### config.mk
export PLATFORM = ihp-sg13g2
export DESIGN_NAME = wb_bram_ctrl_flat
export DESIGN_NICKNAME = d
export VERILOG_FILES = /design/src/rtl/wb_bram_ctrl_if.sv /design/src/rtl/wb_bram_ctrl.sv /design/src/flat_wrapper.sv
export SDC_FILE = /design/constraint.sdc
export NUM_CORES = 1
export LEC_CHECK = 0
export BUFFER_PORTS_ARGS = -buffer_cell sg13g2_buf_2
export CELL_PAD_IN_SITES_DETAIL_PLACEMENT = 0
export CELL_PAD_IN_SITES_GLOBAL_PLACEMENT = 1
export CORE_AREA = 18 18 209 155
export CTS_CLUSTER_SIZE = 4
export DETAILED_ROUTE_END_ITERATION = 6
export DIE_AREA = 0 0 227 173
export PLACE_DENSITY_LB_ADDON = 0.1
export SLEW_MARGIN = 25
export SYNTH_ARGS = -nofsm -noshare
export SYNTH_HDL_FRONTEND = slang
export SYNTH_SLANG_ARGS = --single-unit
### constraint.sdc
create_clock -name clk -period 2.55 [get_ports clk]
set_clock_uncertainty 0.15 [all_clocks]
set_input_delay 0.51 -clock clk [delete_from_list [all_inputs] [get_ports clk]]
set_output_delay 0.51 -clock clk [all_outputs]
set_load 0.02 [all_outputs]
### src/rtl/wb_bram_ctrl_if.sv
// Wishbone classic-cycle bus bundle between a bus master and wb_bram_ctrl.
// The word address is one bit narrower than the BRAM address because each bus word spans two entries.
interface wb_bram_ctrl_if #(
    parameter int ADDRWIDTHA = 8
) ();
    logic                  wb_cyc;
    logic                  wb_stb;
    logic                  wb_we;
    logic [ADDRWIDTHA-2:0] wb_adr;
    logic [3:0]            wb_sel;
    logic [31:0]           wb_dat_w;
    logic [31:0]           wb_dat_r;
    logic                  wb_ack;

    modport master (
        output wb_cyc, wb_stb, wb_we, wb_adr, wb_sel, wb_dat_w,
        input  wb_dat_r, wb_ack
    );

    modport slave (
        input  wb_cyc, wb_stb, wb_we, wb_adr, wb_sel, wb_dat_w,
        output wb_dat_r, wb_ack
    );
endinterface

### src/rtl/wb_bram_ctrl.sv
// Wishbone slave that maps 32-bit byte-selectable words onto pairs of 16-bit BRAM port A entries.
// Partial writes use read-modify-write because port A has no byte enables.
module wb_bram_ctrl #(
    parameter int ADDRWIDTHA = 8,
    parameter int WIDTHA     = 16,
    parameter int WB_DW      = 32
) (
    input  logic                  clk,
    input  logic                  rst,
    wb_bram_ctrl_if.slave         wb,
    output logic                  busy,
    output logic                  bram_ena,
    output logic                  bram_we,
    output logic [ADDRWIDTHA-1:0] bram_addr,
    output logic [WIDTHA-1:0]     bram_di,
    input  logic [WIDTHA-1:0]     bram_do
);

    typedef enum logic [2:0] {
        IDLE, RD_LO, RD_HI, RD_LAST, WR_LO, WR_HI, ACK
    } state_t;

    state_t state, nextState;

    logic [ADDRWIDTHA-2:0] adrQ;
    logic                  weQ;
    logic [3:0]            selQ;
    logic [WB_DW-1:0]      wdata;
    logic [WB_DW-1:0]      rdata;
    logic [WB_DW-1:0]      datR;
    logic                  half;

    function automatic logic [WB_DW-1:0] mergeBytes(
        input logic [WB_DW-1:0] oldWord,
        input logic [WB_DW-1:0] newWord,
        input logic [3:0]       sel
    );
        logic [WB_DW-1:0] merged;
        merged = oldWord;
        for (int k = 0; k < 4; k++) begin
            if (sel[k]) merged[8*k +: 8] = newWord[8*k +: 8];
        end
        return merged;
    endfunction

    always_ff @(posedge clk or posedge rst) begin
        if (rst) state <= IDLE;
        else     state <= nextState;
    end

    // Dropping wb_cyc only suppresses the acknowledge; BRAM operations always run to completion.
    always_comb begin
        nextState = state;
        case (state)
            IDLE: begin
                if (wb.wb_cyc && wb.wb_stb) begin
                    if (!wb.wb_we)              nextState = RD_LO;
                    else if (wb.wb_sel == 4'hF) nextState = WR_LO;
                    else if (wb.wb_sel == 4'h0) nextState = ACK;
                    else                        nextState = RD_LO;
                end
            end
            RD_LO:   nextState = RD_HI;
            RD_HI:   nextState = RD_LAST;
            RD_LAST: nextState = weQ ? WR_LO : (wb.wb_cyc ? ACK : IDLE);
            WR_LO:   nextState = WR_HI;
            WR_HI:   nextState = wb.wb_cyc ? ACK : IDLE;
            ACK:     nextState = IDLE;
            default: nextState = IDLE;
        endcase
    end

    always_ff @(posedge clk or posedge rst) begin
        if (rst) begin
            adrQ  <= '0;
            weQ   <= 1'b0;
            selQ  <= '0;
            wdata <= '0;
            rdata <= '0;
            datR  <= '0;
        end else begin
            case (state)
                IDLE: begin
                    if (wb.wb_cyc && wb.wb_stb) begin
                        adrQ  <= wb.wb_adr;
                        weQ   <= wb.wb_we;
                        selQ  <= wb.wb_sel;
                        wdata <= wb.wb_dat_w;
                    end
                end
                RD_HI: rdata[15:0] <= bram_do;
                RD_LAST: begin
                    rdata[31:16] <= bram_do;
                    if (weQ) wdata <= mergeBytes({bram_do, rdata[15:0]}, wdata, selQ);
                    else     datR  <= {bram_do, rdata[15:0]};
                end
                default: ;
            endcase
        end
    end

    // BRAM controls come only from state and latched registers, never from live bus inputs.
    always_comb begin
        bram_ena = (state == RD_LO) || (state == RD_HI) || (state == WR_LO) || (state == WR_HI);
        bram_we  = (state == WR_LO) || (state == WR_HI);
        half     = (state == RD_HI) || (state == WR_HI);
        bram_di  = '0;
        if (state == WR_LO) bram_di = wdata[15:0];
        if (state == WR_HI) bram_di = wdata[31:16];
    end

    assign bram_addr   = {adrQ, half};
    assign busy        = (state != IDLE);
    assign wb.wb_ack   = (state == ACK);
    assign wb.wb_dat_r = datR;

endmodule

### src/flat_wrapper.sv
// flat-port wrapper written by rule: the top's interface ports become plain ports
module wb_bram_ctrl_flat 
#(
    parameter int ADDRWIDTHA = 8,
    parameter int WIDTHA     = 16,
    parameter int WB_DW      = 32
)
  (clk, rst, busy, bram_ena, bram_we, bram_addr, bram_di, bram_do, wb_wb_cyc, wb_wb_stb, wb_wb_we, wb_wb_adr, wb_wb_sel, wb_wb_dat_w, wb_wb_dat_r, wb_wb_ack);
  wb_bram_ctrl_if #(.ADDRWIDTHA(ADDRWIDTHA)) wb_i ();
  input  logic clk;
  input  logic rst;
  output logic busy;
  output logic bram_ena;
  output logic bram_we;
  output logic [ADDRWIDTHA-1:0] bram_addr;
  output logic [WIDTHA-1:0] bram_di;
  input  logic [WIDTHA-1:0] bram_do;
  input wire logic [$bits(wb_i.wb_cyc)-1:0] wb_wb_cyc;
  input wire logic [$bits(wb_i.wb_stb)-1:0] wb_wb_stb;
  input wire logic [$bits(wb_i.wb_we)-1:0] wb_wb_we;
  input wire logic [$bits(wb_i.wb_adr)-1:0] wb_wb_adr;
  input wire logic [$bits(wb_i.wb_sel)-1:0] wb_wb_sel;
  input wire logic [$bits(wb_i.wb_dat_w)-1:0] wb_wb_dat_w;
  output wire logic [$bits(wb_i.wb_dat_r)-1:0] wb_wb_dat_r;
  output wire logic [$bits(wb_i.wb_ack)-1:0] wb_wb_ack;
  assign wb_i.wb_cyc = wb_wb_cyc;
  assign wb_i.wb_stb = wb_wb_stb;
  assign wb_i.wb_we = wb_wb_we;
  assign wb_i.wb_adr = wb_wb_adr;
  assign wb_i.wb_sel = wb_wb_sel;
  assign wb_i.wb_dat_w = wb_wb_dat_w;
  assign wb_wb_dat_r = wb_i.wb_dat_r;
  assign wb_wb_ack = wb_i.wb_ack;
  wb_bram_ctrl #(.ADDRWIDTHA(ADDRWIDTHA), .WIDTHA(WIDTHA), .WB_DW(WB_DW)) u_core (.clk(clk), .rst(rst), .wb(wb_i), .busy(busy), .bram_ena(bram_ena), .bram_we(bram_we), .bram_addr(bram_addr), .bram_di(bram_di), .bram_do(bram_do));
endmodule
==> flow_metrics.py <==
metrics = {
    "global_routing": {
        "grt_pass1_wl_um": 29400,
        "grt_pass1_vias": 4054,
        "grt_overflow": 0,
        "grt_max_degree": 17,
        "antenna_found_initial": 0,
        "gr-usage-all-layers_pct": 6.83,
    },
    "floorplan": {
        "coreArea_um2": 25900,
        "start_util_pct": 33.9,
        "die_x_um": 227,
        "die-area_um2": 39300,
        "io_pins": 124,
        "dieHeight_um": 173,
        "num_tap_cells": 0,
        "rows": 36,
    },
    "synthesis": {
        "synthesis.nets": 514,
        "ys_types": 24,
        "synth_seq_cells": 95,
        "synth_seq_area_share_pct": 53.0,
        "syn_area_per_cell_um2": 19.5,
        "syn-cell-area_um2": 8780,
        "ys_warn_count": 1,
        "synth_cells": 450,
    },
    "route": {
        "avgRoutedWirePerCell_um": 32.6,
        "viasPerCell": 5.76,
        "finalWirelength_um": 19900,
        "vias": 3515,
        "drtIter0Drc": 127,
        "ant_nets": 0,
        "first_pass_iters": 4,
        "post-route-drc-count": 0,
    },
    "critical_path": {
        "crit_slowest_cell": "dfrbpq_1",
        "startpoint_type": "register",
        "reg2reg_depth": 7,
        "r2r-start": "u_core.state[2]",
        "cp.required_ns": 1.89,
        "crit_type": "reg2out",
        "endpoint_kind": "primary output",
        "arrival_ns": 1.35,
        "worst-r2r-setup-slack_ns": 0.84,
        "cpMostUsedCell": "buf_1",
        "slowest_delay_ns": 0.26,
        "cp_max_fo": 8,
        "path_cells": "buf_1 > buf_1 > buf_1 > nand2_1 > a21oi_1 > buf_2",
        "rr_endpoint": "u_core.wdata[12]",
    },
    "pwr": {
        "power_mw": 6.62,
        "cellPowerDensity_nw_per_um2": 625,
        "power.leakage_nw": 1020,
        "vdd_ir_drop_max_v": 0.00952,
    },
    "clock_tree": {
        "clockRootBuffer": "buf_8",
        "clkSinkCount": 95,
        "clk_latency_ns": 0.30,
        "cts_setup_buffers": 0,
        "clock_tree.buffer_depth": 2,
        "path_clk_slew_ns": 0.03,
        "cts_made_buffers": 17,
        "cts_max_level": 4,
        "holdBufCountCts": 0,
        "cts_tree": "built",
        "cts_resized": 0,
    },
    "placement": {
        "gp_congestion": 0.526,
        "dp_hpwl_um": 16600,
        "io_buffers": 123,
        "place_ws_ns": 0.752,
        "place_inst": 592,
    },
    "hold_path": {
        "hp-class": "reg2reg",
        "hp-start": "u_core.wdata[23]",
        "hold_path_depth": 1,
        "min_to": "u_core.wdata[23]",
    },
    "timing": {
        "fin_crit_ns": 2.01,
        "slew_headroom_pct": 85.2,
        "timing.final.crit_share_pct": 78.8,
        "final_hold_viol_count": 0,
        "drv_fanout": 1,
        "finalSetupTns_ns": 0,
        "setup_viol": 0,
        "rsz0062_at_grt": "no",
        "finalWorstSetupSlack_ns": 0.540,
        "final-max-slew-violation-count": 0,
        "worst_pin_slew_ns": 0.370,
        "clock.fmax_mhz": 498,
    },
    "finish": {
        "layout.nets": 675,
        "stdcell_count": 610,
        "final_core_util_pct": 40.8,
        "syn2layout_area_growth_pct": 20.6,
        "insertedDiodeCount": 0,
        "drive_above_1_share_pct": 23.9,
    },
    "outcome": {
        "violations": "max-fanout violations",
        "status": "finished, violations left",
    },
    "job": {
        "maxCapViolations": 0,
    },
}
==> where the power goes <==
| group | total, mW | switching (mW) | internal, mW |
|---|---|---|---|
| logic | 1.91 | 0.934 | 0.974 |
| clock network | 1.38 | 0.440 | 0.940 |
| registers | 3.33 | 0.308 | 3.02 |
==> stage by stage <==
step | hold WS, ns | cell area (um^2)
floorplan | 0.141 | 8780
global placement | 0.150 | 9830
detailed placement | 0.152 | 9830
CTS | 0.161 | 10600
global route | 0.165 | 10600
finish | 0.160 | 10600
==> synthesized netlist by cell type <==
cell / number / area share (%)
buf_2: 1 / 0.10
dfrbpq_1: 95 / 53
nand3b_1: 1 / 0.14
buf_4: 15 / 2.5
a22oi_1: 2 / 0.25
nand2b_1: 37 / 3.8
nand3_1: 2 / 0.21
nand2_1: 39 / 3.2
inv_1: 39 / 2.4
nor3_2: 1 / 0.19
a21o_1: 33 / 4.8
xnor2_1: 1 / 0.17
mux2_1: 92 / 19
a221oi_1: 1 / 0.17
and2_1: 2 / 0.21
nand4_1: 1 / 0.12
nor2_1: 6 / 0.50
buf_8: 6 / 1.6
o21ai_1: 3 / 0.31
nor2_2: 1 / 0.12
nor3_1: 32 / 3.3
a21oi_1: 25 / 2.6
buf_1: 14 / 1.2
nor4_1: 1 / 0.12
==> cell type report <==
class | instances | area, um^2
clock buffer | 17 | 749
clock inverter | 1 | 5.44
fill | 1603 | 15300
inverter | 39 | 212
multi-input combinational | 280 | 3440
sequential | 95 | 4650
timing repair buffer | 178 | 1520
==> how the worst max path moves through the flow <==
stage	startpoint	endpoint	slack (ns)	cells after the start
after floorplan	rst	u_core.adrQ[0]	0.04	1
after global placement	wb_wb_cyc	u_core.wdata[19]	0.82	7
after detailed placement	wb_wb_cyc	u_core.wdata[5]	0.75	6
after CTS	u_core.state[0]	bram_di[3]	0.51	6
after global routing	u_core.state[0]	bram_di[7]	0.41	6
final	u_core.state[0]	bram_di[3]	0.54	6
==> flip-flops by register name (all words and copies together), names as in the netlist <==
name	count
u_core.selQ	4
u_core.wb.wb_dat_r	32
u_core.state	3
u_core.wdata	32
u_core.adrQ	7
u_core.weQ	1
u_core.rdata	16
==> cells in the final DEF, fill, tap and decap left out <==
cell | Yosys | layout
a21o_1 | 33 | 33
a21oi_1 | 25 | 25
a221oi_1 | 1 | 1
a22oi_1 | 2 | 2
and2_1 | 2 | 2
buf_1 | 14 | 51
buf_16 | 0 | 16
buf_2 | 1 | 127
buf_8 | 6 | 1
dfrbpq_1 | 95 | 95
inv_1 | 39 | 40
mux2_1 | 92 | 92
nand2_1 | 39 | 39
nand2b_1 | 37 | 37
nand3_1 | 2 | 2
nand3b_1 | 1 | 1
nand4_1 | 1 | 1
nor2_1 | 6 | 6
nor2_2 | 1 | 1
nor3_1 | 32 | 32
nor3_2 | 1 | 1
nor4_1 | 1 | 1
o21ai_1 | 3 | 3
xnor2_1 | 1 | 1
==> metal layers <==
| metal | global-route usage, % | wire [um] | up-vias | part of all wire (%) |
|---|---|---|---|---|
| Metal1 | - | - | 1903 | - |
| Metal2 | 14.6 | 9620 | 1588 | 48 |
| Metal3 | 12.9 | 10200 | 24 | 51 |
| Metal4 | 0 | 118 | 0 | 0.59 |
| Metal5 | 0 | 0 | - | 0 |
==> logic make-up after synthesis <==
group	Yosys count	synth area share (%)
AOI/OAI and AO/OA	64	8.08
xor gates and xnor gates	1	0.165
buffers and inverters	75	7.77
DFF	95	53.0
muxes	92	19.0
and+or+nand+nor	123	12.0
==> worst max-delay path: cells and delay by family, from the launching register on <==
family	cells	cell delay, ns
buffers and inverters	4	0.63
AOI/OAI and AO/OA	1	0.08
and+or+nand+nor	1	0.08
DFF	1	0.26
No activity file was read; power rests on OpenSTA's default activity.
